===== src/rtl/mux8_arbiter_pkg.sv =====
// Shared types and constants for the eight-way round-robin word arbiter.
// The state encoding is fixed so that checkers can decode the debug state output directly.
package mux8_arbiter_pkg;

   localparam int NUM_REQ = 8;
   localparam int WORD_W  = 16;

   // Encoding 2'd3 is unused and falls back to ST_IDLE.
   typedef enum logic [1:0] {
      ST_IDLE  = 2'd0,
      ST_GRANT = 2'd1,
      ST_WAIT  = 2'd2
   } state_t;

   function automatic logic [NUM_REQ-1:0] onehot8(input logic [2:0] idx);
      return 8'b0000_0001 << idx;
   endfunction

endpackage


===== src/rtl/Mux8Way16.sv =====
// Eight-way 16-bit word multiplexer shared by the datapath result bus.
module Mux8Way16 (
   input  logic [15:0] a,
   input  logic [15:0] b,
   input  logic [15:0] c,
   input  logic [15:0] d,
   input  logic [15:0] e,
   input  logic [15:0] f,
   input  logic [15:0] g,
   input  logic [15:0] h,
   input  logic [2:0]  sel,
   output logic [15:0] out
);

   always_comb begin
      case (sel)
         3'd0:    out = a;
         3'd1:    out = b;
         3'd2:    out = c;
         3'd3:    out = d;
         3'd4:    out = e;
         3'd5:    out = f;
         3'd6:    out = g;
         default: out = h;
      endcase
   end

endmodule


===== src/rtl/mux8_arbiter_rr_pick8.sv =====
// Combinational round-robin picker: first set request at or above ptr, wrapping 7 to 0.
module rr_pick8
   import mux8_arbiter_pkg::*;
(
   input  logic [NUM_REQ-1:0] req,
   input  logic [2:0]         ptr,
   output logic [2:0]         idx,
   output logic               any
);

   logic [2:0] w_cand;

   // Walk offsets from farthest to nearest so the nearest set bit is the last one written.
   always_comb begin
      idx    = 3'd0;
      any    = 1'b0;
      w_cand = 3'd0;
      for (int k = NUM_REQ - 1; k >= 0; k--) begin
         w_cand = ptr + 3'(k);
         if (req[w_cand]) begin
            idx = w_cand;
            any = 1'b1;
         end
      end
   end

endmodule


===== src/rtl/mux8_arbiter.sv =====
// Round-robin arbiter that owns the shared 8-way word multiplexer and hands the
// selected word to one consumer over valid/ready, acking the owning requester.
module mux8_arbiter
   import mux8_arbiter_pkg::*;
(
   input  logic                clk,
   input  logic                reset,
   input  logic [NUM_REQ-1:0]  req,
   input  logic [WORD_W-1:0]   a,
   input  logic [WORD_W-1:0]   b,
   input  logic [WORD_W-1:0]   c,
   input  logic [WORD_W-1:0]   d,
   input  logic [WORD_W-1:0]   e,
   input  logic [WORD_W-1:0]   f,
   input  logic [WORD_W-1:0]   g,
   input  logic [WORD_W-1:0]   h,
   input  logic                out_ready,
   output logic [WORD_W-1:0]   out,
   output logic                out_valid,
   output logic [NUM_REQ-1:0]  grant,
   output logic [2:0]          sel,
   output logic [NUM_REQ-1:0]  ack,
   output logic [1:0]          dbg_state
);

   // Handshake: a word transfers in exactly the cycle where out_valid and
   // out_ready are both 1; out and grant stay frozen while out_valid waits.

   state_t              r_state;
   logic [2:0]          r_ptr;
   logic [2:0]          r_sel;
   logic [NUM_REQ-1:0]  r_grant;
   logic [WORD_W-1:0]   r_out;
   logic                r_valid;

   logic [2:0]          w_idx;
   logic                w_any;
   logic [WORD_W-1:0]   w_mux;
   logic                w_accept;

   rr_pick8 u_pick (
      .req (req),
      .ptr (r_ptr),
      .idx (w_idx),
      .any (w_any)
   );

   Mux8Way16 u_mux (
      .a   (a),
      .b   (b),
      .c   (c),
      .d   (d),
      .e   (e),
      .f   (f),
      .g   (g),
      .h   (h),
      .sel (r_sel),
      .out (w_mux)
   );

   // Gated by reset so a word caught by reset is dropped without an ack.
   assign w_accept = (r_state == ST_WAIT) && r_valid && out_ready && !reset;

   always_ff @(posedge clk) begin
      if (reset) begin
         r_state <= ST_IDLE;
         r_ptr   <= 3'd0;
         r_sel   <= 3'd0;
         r_grant <= '0;
         r_out   <= '0;
         r_valid <= 1'b0;
      end else begin
         case (r_state)
            ST_IDLE: begin
               if (w_any) begin
                  r_sel   <= w_idx;
                  r_grant <= onehot8(w_idx);
                  r_state <= ST_GRANT;
               end
            end
            ST_GRANT: begin
               r_out   <= w_mux;
               r_valid <= 1'b1;
               r_state <= ST_WAIT;
            end
            ST_WAIT: begin
               if (w_accept) begin
                  r_valid <= 1'b0;
                  r_grant <= '0;
                  r_ptr   <= r_sel + 3'd1;
                  r_state <= ST_IDLE;
               end
            end
            default: begin
               r_valid <= 1'b0;
               r_grant <= '0;
               r_state <= ST_IDLE;
            end
         endcase
      end
   end

   assign out       = r_out;
   assign out_valid = r_valid;
   assign grant     = r_grant;
   assign sel       = r_sel;
   assign ack       = w_accept ? onehot8(r_sel) : '0;
   assign dbg_state = r_state;

endmodule


===== config.mk =====
export PLATFORM = ihp-sg13g2
export DESIGN_NAME = mux8_arbiter
export DESIGN_NICKNAME = d
export VERILOG_FILES = /design/src/rtl/mux8_arbiter_pkg.sv /design/src/rtl/Mux8Way16.sv /design/src/rtl/mux8_arbiter_rr_pick8.sv /design/src/rtl/mux8_arbiter.sv
export SDC_FILE = /design/constraint.sdc
export NUM_CORES = 1
export LEC_CHECK = 0
export ABC_AREA = 1
export BUFFER_PORTS_ARGS = -buffer_cell sg13g2_buf_4
export CAP_MARGIN = 20
export CORE_ASPECT_RATIO = 0.8
export CORE_MARGIN = 17
export CORE_UTILIZATION = 52
export CTS_CLUSTER_DIAMETER = 40
export CTS_CLUSTER_SIZE = 4
export DETAILED_ROUTE_END_ITERATION = 8
export PLACE_DENSITY = 0.95
export SLEW_MARGIN = 20
export SYNTH_ARGS = -nofsm -noshare
export SYNTH_HDL_FRONTEND = slang
export SYNTH_SLANG_ARGS = --single-unit

===== constraint.sdc =====
create_clock -name clk -period 3.5 [get_ports clk]
set_clock_uncertainty 0.2 [all_clocks]
set_input_delay 0.7 -clock clk [delete_from_list [all_inputs] [get_ports clk]]
set_output_delay 0.7 -clock clk [all_outputs]
set_load 0.005 [all_outputs]

======== Word-level counts from Yosys, hierarchy flattened ========
Cells that the tools add are included.
word-level totals
  memory bits (read-only) ................. 0
  output and inout bits ................... 38
  memory bits (writable) .................. 0
  latch bits .............................. 0
  register bits ........................... 33
  word-level logic and storage cells ...... 89
  bits of input ports ..................... 139
  memories ................................ 0
operators by class
  equal/unequal tests ..................... 10
  bitwise gates (word level) .............. 2
  multipliers ............................. 0
  div/mod/pow operators ................... 0
  shifts and indexed selects .............. 2
  add/subtract/negate cells ............... 8
  muxes and demuxes ....................... 42
  magnitude comparators ................... 8
  reduce and logical (&&, ||, !) cells .... 11
operator list
  kind                                                                   number
  16-bit case mux with 7 select lines                                    1
  3-bit by 4-bit < comparator with 1-bit output, second input constant   8
  1-bit binary-select mux with 3-bit select                              8
  3-bit two-way mux                                                      8
  8-bit two-way mux                                                      3
  8-bit case mux with 3 select lines                                     1
  1-bit two-way mux                                                      17
  1-bit by 3-bit left shift with 8-bit output, first input constant      2
  3-bit adder, second input constant                                     4
  3-bit equality test, second input constant                             3
  2-bit AND reduction                                                    4
  3-bit by 1-bit adder with 3-bit output, second input constant          2
  3-bit by 2-bit adder with 3-bit output, second input constant          2
  3-bit by 2-bit equality test with 1-bit output, second input constant  2
  2-bit case mux with 3 select lines                                     1
  2-bit two-way mux                                                      2
  3-bit by 1-bit equality test with 1-bit output, second input constant  1
  1-bit logical AND                                                      3
  3-bit logical NOT                                                      1
  1-bit case mux with 3 select lines                                     1
  3-bit AND reduction                                                    1
  2-bit by 1-bit equality test with 1-bit output, second input constant  1
  2-bit equality test, second input constant                             1
  2-bit logical NOT                                                      1
  other kinds (4)                                                        5

======== Longest topological paths before layout ========
Gate-level depths: netlist of run 1.
  word-level depth ........................ 14
  mapped depth ............................ 20
  depth with buffers taken out ............ 19

======== By module ========
A second synthesis of run 1 with hierarchy kept.
second synthesis, totals
  cells, all modules ...................... 599
  area total of the unflattened synthesis .. 6417.5 µm²
by module, submodules not included
  module        times used  area each (µm²)  seq. area each (µm²)  cells an instance
  mux8_arbiter  1           2861.3           1616.6                189
  Mux8Way16     1           2264.4           0.0                   268
  rr_pick8      1           1291.9           0.0                   142

======== Worst setup path after synthesis of run 1 ========
OpenSTA, ideal clock, no wires.
  path kind ............................... input to output
  start point ............................. in reset
  end point ............................... out ack[0]
  stages on the path ...................... 7
  required time ........................... 2.600 ns
  path slack .............................. 1.214 ns
  arrival time ............................ 1.386 ns
  path buffers ............................ 2
  path through ............................ buf_1 > inv_1 > nand3_1 > nor3_1 > inv_1 > buf_1 > nor2_1
on the way
  longest elaborated chain between the ends .. 3
RTL lines
  element            RTL line             text
  from (decl)        mux8_arbiter.sv:7    input logic reset,
  1-bit logical NOT  mux8_arbiter.sv:62   assign w_accept = (r_state == ST_WAIT) && r_valid && out_ready && !reset;
  1-bit logical AND  mux8_arbiter.sv:62
  8-bit two-way mux  mux8_arbiter.sv:107  assign ack = w_accept ? onehot8(r_sel) : '0;
  to (decl)          mux8_arbiter.sv:22   output logic [NUM_REQ-1:0] ack,
Every way passes these cells.

======== Worst setup path after layout of run 1 ========
  start point ............................. in reset
  end point ............................... out ack[7]
The elaborated chain is that of the path after synthesis.

==> results of run 1 <==
## cell type report
| type | instances | area share, % |
|---|---|---|
| Sequential cell | 33 | 19.7 |
| Tie cell | 33 | 2.91 |
| Inverter | 35 | 2.40 |
| Clock inverter | 7 | 0.463 |
| Multi-Input combinational cell | 348 | 39.6 |
| Clock buffer | 9 | 1.59 |
| Timing Repair Buffer | 202 | 33.4 |
## layout by cell type (no fill, tap or decap), drive strengths merged, types with 2 or more instances in the layout
cell type,instances
nand2,126
tiehi,33
a22oi,54
nand3,22
nor3,2
buf,211
o21ai,12
nand4,17
inv,42
nor2b,17
xnor2,7
nor4,3
nor2,46
a21oi,37
dfrbpq,33
## how the worst max path moves through the flow
stage / slack (ps) / cells after the start / endpoint
floorplan: 1210 / 7 / ack[0]
global placement: 1000 / 9 / ack[3]
detailed placement: 930 / 9 / ack[7]
CTS: 860 / 9 / ack[7]
global route: 710 / 9 / ack[7]
finish: 840 / 9 / ack[7]
## sequential cells by signal, summed over array words and instances (netlist names)
signal and flops:
r_ptr 3, out 16, grant 8, dbg_state 2, sel 3, out_valid 1
## power by group
part / internal (mW) / switching [mW]
registers: 0.554 / 0.0205
logic: 0.174 / 0.178
clock network: 0.100 / 0.0979
## cells by family after synthesis
group | after synthesis | synth area share, %
AO/OA/AOI/OAI | 104 | 20.9
XOR/XNOR | 8 | 2.18
AND/OR/NAND/NOR | 236 | 38.0
other | 1 | 0.136
buffers and inverters | 57 | 8.47
flip-flops | 33 | 30.3
## critical path: cells and delay by family
kind | cells | cell delay, ps
buffers and inverters | 6 | 690
and+or+nand+nor | 3 | 360
## through the flow
stage          setup slack [ps]  hold slack (ps)
2_1_floorplan              1210             88.5
3_3_place_gp               1000             95.2
3_5_place_dp                926              101
4_1_cts                     856              114
5_1_grt                     706              138
6_report                    839              113
## metal layers
layer / wire length (um) / part of all wire, %
Metal4: 1360 / 7.1
Metal2: 9990 / 52
Metal3: 7910 / 41
Metal5: 12 / 0.062
==> flow_metrics.py, run 1 <==
metrics = {
    "final_layout": {
        "final_cell_count_no_fill": 667,
        "num_antenna_cells": 0,
        "register_area_mm2": 0.00162,
        "drive_above_1_share_pct": 36.6,
        "layout.cell_area.non_filler_mm2": 0.00822,
        "multi_input_area_mm2": 0.00326,
        "fill_cells": 366,
        "finish.utilization_pct": 83.9,
        "final_nets": 801,
        "syn_to_final_growth_pct": 54.2,
    },
    "placement": {
        "dp_hpwl_um": 16700,
        "port_buffers": 176,
        "placed_area_mm2": 0.00806,
        "globalplace.congestion": 0.616,
        "place_inst": 651,
    },
    "route": {
        "vias_per_cell": 6.19,
        "drt-pass1-iter-count": 5,
        "drtAntennaViolNets": 0,
        "wirelength_um": 19300,
        "via_count": 4130,
        "drc": 0,
        "drtIter0Drc": 352,
        "wl_per_cell_um": 28.9,
    },
    "clocking": {
        "cts_hold_buf": 0,
        "clk_latency_ps": 220,
        "cts-buffers-inserted": 9,
        "h-tree-depth": 3,
        "post-cts-setup-buffers": 0,
        "cts-root-buf": "buf_4",
        "tritoncts": "done",
        "clockBufferDepth": 2,
        "cts.sinks": 33,
        "cts.clk_slew.worst_paths_ps": 40,
        "ctsResizeCount": 0,
    },
    "yosys": {
        "ys_top_cells_by_count": "101 x nand2_1, 54 x a22oi_1, 33 x dfrbpq_1, 31 x inv_1, 31 x nor2_1",
        "synth.most_common_cell": "nand2_1",
        "syn-cell-area_mm2": 0.00533,
        "yosys.area.top_type_share_pct": 30.3,
        "synthTopCellsByArea": "dfrbpq_1 30%, nand2_1 14%, a22oi_1 11%, nand2_2 5.1%, nor2_1 4.2%",
        "yosysTopAreaCell": "dfrbpq_1",
        "ys_ff_latch": 33,
        "seq_area_frac_synth_pct": 30.3,
        "ys_types": 28,
        "avgSynthCellArea_um2": 12.2,
        "syn_inst": 439,
        "synth_ff_type": "dfrbpq_1",
        "yosys_warnings": 1,
    },
    "timing": {
        "rsz0062_at_grt": "no",
        "max-slew-margin-rel_pct": 81.3,
        "tightest_slew_ps": 468,
        "setup_viol": 0,
        "finalSetupTns_ps": 0,
        "finalHoldViolCount": 0,
        "period_share_pct": 76.0,
        "drv_fanout": 0,
        "slew_viol_final": 0,
        "period_needed_ps": 2660,
        "max_freq_mhz": 376,
    },
    "floorplanning": {
        "die_w_um": 147,
        "ios": 177,
        "die_h_um": 125,
        "row_count": 23,
        "initial_core_util_pct": 54.4,
        "core_area_mm2": 0.00981,
        "nWellTaps": 0,
        "dieArea_mm2": 0.0183,
    },
    "outcome": {
        "status": "completed",
    },
    "worst_hold_path": {
        "whs_path_depth": 2,
        "hold_start": "out[12]",
        "hold_end": "out[12]",
        "min_path_type": "flip-flop to flip-flop",
    },
    "power_and_ir_drop": {
        "powerDensity_mw_per_mm2": 137,
        "power_leakage_nw": 179,
        "finalPower_mw": 1.12,
        "irDropWorstVdd_v": 0.00220,
    },
    "flow_run": {
        "drv_cap": 0,
    },
    "setup_path": {
        "timing.rr.start": "r_ptr[0]",
        "slowest_stage": "nand3_1",
        "crit_path_end_kind": "output pin",
        "r2r_cells": 12,
        "path_class": "input port to output pin",
        "r2r_slack_ps": 1340,
        "path_cells": "buf_4, inv_1, nand3_1, nor3_1, buf_1, inv_1, buf_1, nor2_1, buf_4",
        "crit_path_max_fanout": 8,
        "crit_arrival_ps": 1760,
        "slowest_delay_ps": 150,
        "startpoint_type": "input port",
        "required_ps": 2600,
        "regToRegEndpoint": "grant[4]",
        "crit_path_start": "reset",
    },
    "global_routing": {
        "overflow": 0,
        "grtUsagemetal3_pct": 20.5,
        "grt_pass1_wl_um": 29000,
        "antenna_found_initial": 0,
        "metal2_usage_pct": 37.9,
        "top_usage_layer": "Metal2",
        "grtUsagemetal4_pct": 0.726,
        "grt_pass1_vias": 3988,
        "grt_max_degree": 9,
        "grt_usage_pct": 14.2,
    },
}
Note: power is estimated with default switching activity, not from simulation.
==> inputs of run 2 (changes only) <==
--- a/config.mk
+++ b/config.mk
@@ -10,11 +10,11 @@
 export CAP_MARGIN = 20
 export CORE_ASPECT_RATIO = 0.8
 export CORE_MARGIN = 17
-export CORE_UTILIZATION = 52
+export CORE_UTILIZATION = 48
 export CTS_CLUSTER_DIAMETER = 40
 export CTS_CLUSTER_SIZE = 4
 export DETAILED_ROUTE_END_ITERATION = 8
-export PLACE_DENSITY = 0.95
+export PLACE_DENSITY = 0.89
 export SLEW_MARGIN = 20
 export SYNTH_ARGS = -nofsm -noshare
 export SYNTH_HDL_FRONTEND = slang
==> constraint.sdc (replaced) <==
create_clock -name clk -period 2.5 [get_ports clk]
set_clock_uncertainty 0.2 [all_clocks]
set_input_delay 0.5 -clock clk [delete_from_list [all_inputs] [get_ports clk]]
set_output_delay 0.5 -clock clk [all_outputs]
set_load 0.005 [all_outputs]
==> run 2 against run 1 <==
  * Core utilization fell by 6.5 points
  * Via count fell by 3.7%
  * Combinational power up 38%
  * Routed wire length is 3.5% lower
  * Register-to-register slack worse by 980 ps
  * Flip-flop and latch count stayed put
  * Cell area about the same
  * First-iteration DRC count is 13% lower
  * Final cell count fell by 0.15%
  * Critical endpoint is now ack[5]
  * Largest cell class unchanged
  * Largest power group unchanged
==> flow_metrics.py, run 2 (synthesis gave the netlist of run 1 again) <==
metrics = {
    "floorplanning": {
        "nWellTaps": 0,
        "die_h_um": 128,
        "core_area_mm2": 0.0106,
        "die_w_um": 152,
        "initial_core_util_pct": 50.2,
        "row_count": 24,
        "ios": 177,
        "dieArea_mm2": 0.0195,
    },
    "global_routing": {
        "grt_pass1_vias": 4085,
        "antenna_found_initial": 0,
        "grt_pass1_wl_um": 27900,
        "overflow": 0,
        "grt_usage_pct": 12.8,
        "grt_max_degree": 9,
    },
    "final_layout": {
        "multi_input_area_mm2": 0.00326,
        "final_common_cell": "buf_4",
        "final_nets": 800,
        "drive_above_1_share_pct": 36.6,
        "layout.cell_area.non_filler_mm2": 0.00822,
        "num_antenna_cells": 0,
        "final_cell_mix": "185 x buf_4, 101 x nand2_1, 54 x a22oi_1",
        "fill_cells": 494,
        "syn_to_final_growth_pct": 54.0,
        "largest_reg_flops": 16,
        "register_area_mm2": 0.00162,
    },
    "timing": {
        "slew_viol_final": 0,
        "finalHoldViolCount": 0,
        "period_needed_ps": 2280,
        "max-slew-margin-rel_pct": 82.1,
        "tightest_slew_ps": 450,
        "max_freq_mhz": 438,
        "finalSetupTns_ps": 0,
        "drv_fanout": 0,
        "setup_viol": 0,
        "rsz0062_at_grt": "no",
        "period_share_pct": 91.3,
    },
    "clocking": {
        "clockBufferDepth": 2,
        "clk_latency_ps": 230,
        "h-tree-depth": 3,
        "tritoncts": "done",
        "ctsResizeCount": 0,
        "cts-buffers-inserted": 9,
        "cts_hold_buf": 0,
        "cts.clk_slew.worst_paths_ps": 40,
        "cts-root-buf": "buf_4",
        "post-cts-setup-buffers": 0,
        "cts.sinks": 33,
    },
    "setup_path": {
        "crit_family": "buffers and inverters",
        "crit_arrival_ps": 1580,
        "crit_path_max_fanout": 8,
        "slowest_delay_ps": 290,
        "startpoint_type": "input port",
        "required_ps": 1800,
        "path_cells": "buf_4, inv_1, nand3_1, nor3_1, inv_1, buf_1, nor2_1, buf_4",
        "path_class": "input port to output pin",
        "cp_num_buf_inv": 5,
        "crit_path_end_kind": "output pin",
        "slowest_stage": "nor3_1",
    },
    "placement": {
        "dp_hpwl_um": 16100,
        "port_buffers": 176,
        "placed_area_mm2": 0.00805,
        "globalplace.congestion": 0.614,
    },
    "route": {
        "wirelength_um": 18600,
        "drtIter0Drc": 305,
        "drtAntennaViolNets": 0,
        "drc": 0,
        "via_count": 3978,
        "vias_per_cell": 5.97,
        "wl_per_cell_um": 27.9,
        "drt-pass1-iter-count": 5,
    },
    "power_and_ir_drop": {
        "irDropWorstVdd_v": 0.00349,
        "powerDensity_mw_per_mm2": 191,
        "finalPower_mw": 1.57,
        "power_leakage_nw": 217,
    },
    "outcome": {
        "status": "completed",
    },
    "flow_run": {
        "drv_cap": 0,
    },
    "worst_hold_path": {
        "min_path_type": "flip-flop to flip-flop",
    },
}
==> run 2: final timing paths <==
path | startpoint | to | slack [ps] | depth (start not counted)
max | reset | ack[5] | 220 | 8
max reg2reg | r_ptr[1] | grant[7] | 360 | 11
min reg2reg | grant[5] | grant[5] | 110 | 2
min | grant[5] | grant[5] | 110 | 2
==> run 2: cell type report <==
| class | count | area share [%] |
|---|---|---|
| Clock buffer | 9 | 1.59 |
| Clock inverter | 7 | 0.464 |
| Inverter | 35 | 2.41 |
| Multi-Input combinational cell | 348 | 39.7 |
| Sequential cell | 33 | 19.7 |
| Tie cell | 33 | 2.91 |
| Timing Repair Buffer | 201 | 33.3 |
==> run 2: worst register-to-register path, stage by stage (launching register included) <==
cell and delay (ps):
dfrbpq_1 260, buf_1 230, xnor2_1 270, nand3_1 190
nand2_2 90, inv_1 60, nand4_1 70, nor2_2 50
nand2_1 40, nand3_1 370, nand2_2 100, a21oi_2 80
==> run 2: where the power goes <==
group,total (mW),switching (mW),internal (mW)
clock network,0.282,0.141,0.140
logic,0.485,0.242,0.243
registers,0.803,0.0274,0.776
==> run 2: layer usage <==
layer / track usage [%] / up-vias / wire length (um) / share of wire (%)
Metal5: 0.107 / - / 60 / 0.32
Metal4: 0.811 / 5 / 941 / 5.1
Metal3: 19.1 / 174 / 7730 / 42
Metal2: 33.3 / 1860 / 9870 / 53
Metal1: - / 1939 / - / -
==> run 2: per-stage QoR <==
step	std cells	setup slack, ps	hold WS, ps	utilization [%]
3_5_place_dp	650	235	100	75.8
5_1_grt	666	108	123	77.3
6_report	666	217	110	77.3
4_1_cts	666	231	114	77.3
3_3_place_gp	650	316	96.3	75.8
2_1_floorplan	471	614	88.5	-
==> inputs of run 3 (changes only) <==
--- a/config.mk
+++ b/config.mk
@@ -14,7 +14,8 @@
 export CTS_CLUSTER_DIAMETER = 40
 export CTS_CLUSTER_SIZE = 4
 export DETAILED_ROUTE_END_ITERATION = 8
-export PLACE_DENSITY = 0.89
+export PLACE_DENSITY = 0.82
+export RECOVER_POWER = 100
 export SLEW_MARGIN = 20
 export SYNTH_ARGS = -nofsm -noshare
 export SYNTH_HDL_FRONTEND = slang
==> run 3 against run 2 <==
  * Combinational power is 4% lower
  * Register-to-register slack worse by 70 ps
  * Cell area is 0.84% lower
  * Clock power is 3% lower
  * Fmax hardly changed
  * Critical path depth stayed put
  * Worst setup slack hardly changed
  * Sequential power hardly changed
  * Highest routed layer is now Metal4
==> flow_metrics.py, run 3 (synthesis gave the netlist of run 1 again) <==
metrics = {
    "power_and_ir_drop": {
        "powerDensity_mw_per_mm2": 189,
        "power_leakage_nw": 217,
        "irDropWorstVdd_v": 0.00334,
    },
    "route": {
        "highest_layer": "Metal4",
        "wl_metal4_um": 625,
        "drc": 0,
        "via_count": 3884,
        "drtAntennaViolNets": 0,
        "drtIter0Drc": 335,
        "vias_per_cell": 5.81,
        "drt-pass1-iter-count": 5,
        "wl_per_cell_um": 27.5,
        "metal2Wirelength_um": 9730,
        "wirelength_um": 18400,
        "wl_metal3_um": 8000,
    },
    "setup_path": {
        "r2r_cells": 14,
        "crit_path_end_kind": "output pin",
        "path_class": "input port to output pin",
        "required_ps": 1800,
        "r2r_slack_ps": 290,
        "crit_arrival_ps": 1580,
        "timing.rr.start": "r_ptr[1]",
        "regToRegEndpoint": "grant[7]",
        "crit_path_max_fanout": 8,
        "startpoint_type": "input port",
    },
    "global_routing": {
        "grt_pass1_wl_um": 27300,
        "grt_max_degree": 9,
        "grt_pass1_vias": 3962,
        "overflow": 0,
        "grt_usage_pct": 12.5,
        "antenna_found_initial": 0,
    },
    "timing": {
        "max_freq_mhz": 438,
        "rsz0062_at_grt": "no",
        "setup_viol": 0,
        "period_share_pct": 91.3,
        "slew_viol_final": 0,
        "max-slew-margin-rel_pct": 85.9,
        "period_needed_ps": 2280,
        "finalHoldViolCount": 0,
        "tightest_slew_ps": 353,
        "finalSetupTns_ps": 0,
        "drv_fanout": 0,
    },
    "floorplanning": {
        "ios": 177,
        "nWellTaps": 0,
        "die_h_um": 128,
        "dieArea_mm2": 0.0195,
        "initial_core_util_pct": 50.2,
        "core_area_mm2": 0.0106,
        "die_w_um": 152,
        "row_count": 24,
    },
    "clocking": {
        "cts.sinks": 33,
        "cts_hold_buf": 0,
        "ctsResizeCount": 0,
        "cts-root-buf": "buf_4",
        "cts.clk_slew.worst_paths_ps": 40,
        "tritoncts": "done",
        "h-tree-depth": 3,
        "clockBufferDepth": 2,
        "cts-buffers-inserted": 9,
        "post-cts-setup-buffers": 0,
        "clk_latency_ps": 220,
    },
    "final_layout": {
        "final_nets": 802,
        "syn_to_final_growth_pct": 52.8,
        "final_cell_mix": "147 x buf_4, 108 x nand2_1, 54 x a22oi_1",
        "final_common_cell": "buf_4",
        "final_cell_count_no_fill": 668,
        "largest_reg_flops": 16,
        "num_antenna_cells": 0,
        "drive_above_1_share_pct": 29.2,
    },
    "worst_hold_path": {
        "hold_start": "out[11]",
        "hold_end": "out[11]",
        "min_path_type": "flip-flop to flip-flop",
        "whs_path_depth": 2,
    },
    "outcome": {
        "status": "completed",
    },
    "placement": {
        "globalplace.congestion": 0.617,
        "place_inst": 652,
        "dp_hpwl_um": 16100,
        "port_buffers": 176,
    },
    "flow_run": {
        "drv_cap": 0,
    },
}
==> run 3: cell types whose count changed in the layout (fill, tap and decap cells not counted), moves of 2 or more <==
cell,before,now
buf_4,185,147
nand2_2,25,18
nor2_1,31,33
nor2_2,15,13
dlygate4sd2_1,0,24
nand2_1,101,108
buf_1,25,33
dlygate4sd1_1,0,8
==> run 3: layer usage <==
layer	global-route usage (%)	vias to the layer above
Metal3	20.1	133
Metal2	31.2	1806
Metal4	0.393	0
Metal1	-	1945
Metal5	0	-
==> run 3: worst max-delay path by stage <==
stage | from | end | slack, ps | depth (start not counted)
after global placement | reset | ack[3] | 310 | 8
after detailed placement | reset | ack[6] | 260 | 8
after floorplan | reset | ack[0] | 610 | 7
final | reset | ack[2] | 220 | 8
after global routing | reset | ack[2] | 80 | 8
after CTS | reset | ack[6] | 250 | 8
==> run 3: final cells by class <==
class                           instances  area (um^2)
Timing Repair Buffer                  203         2710
Fill cell                             490         2480
Tie cell                               33          240
Clock buffer                            9          131
Multi-Input combinational cell        348         3220
Inverter                               35          196
Clock inverter                          7         38.1
Sequential cell                        33         1620
==> run 3: power by group <==
part,switching (mW),internal [mW]
clock network,0.133,0.140
logic,0.238,0.230
registers,0.0234,0.776
total,0.395,1.15
==> run 3: critical path: stages <==
cell           delay, ps
buf_4                 70
inv_1                 80
nand3_1              110
nor3_1               260
inv_1                150
buf_1                170
nor2_1                80
dlygate4sd1_1        160
==> run 3: metrics by stage <==
step	hold WS (ps)	area, um^2	setup slack [ps]	util (%)	total power, mW
floorplan	88.5	5570	614	-	1.04
CTS	110	8230	252	77.5	1.56
global placement	91.7	8060	309	75.9	1.28
finish	99.7	8150	216	76.7	1.54
detailed placement	97.5	8060	261	75.9	1.29
global route	118	8150	83.6	76.7	1.62
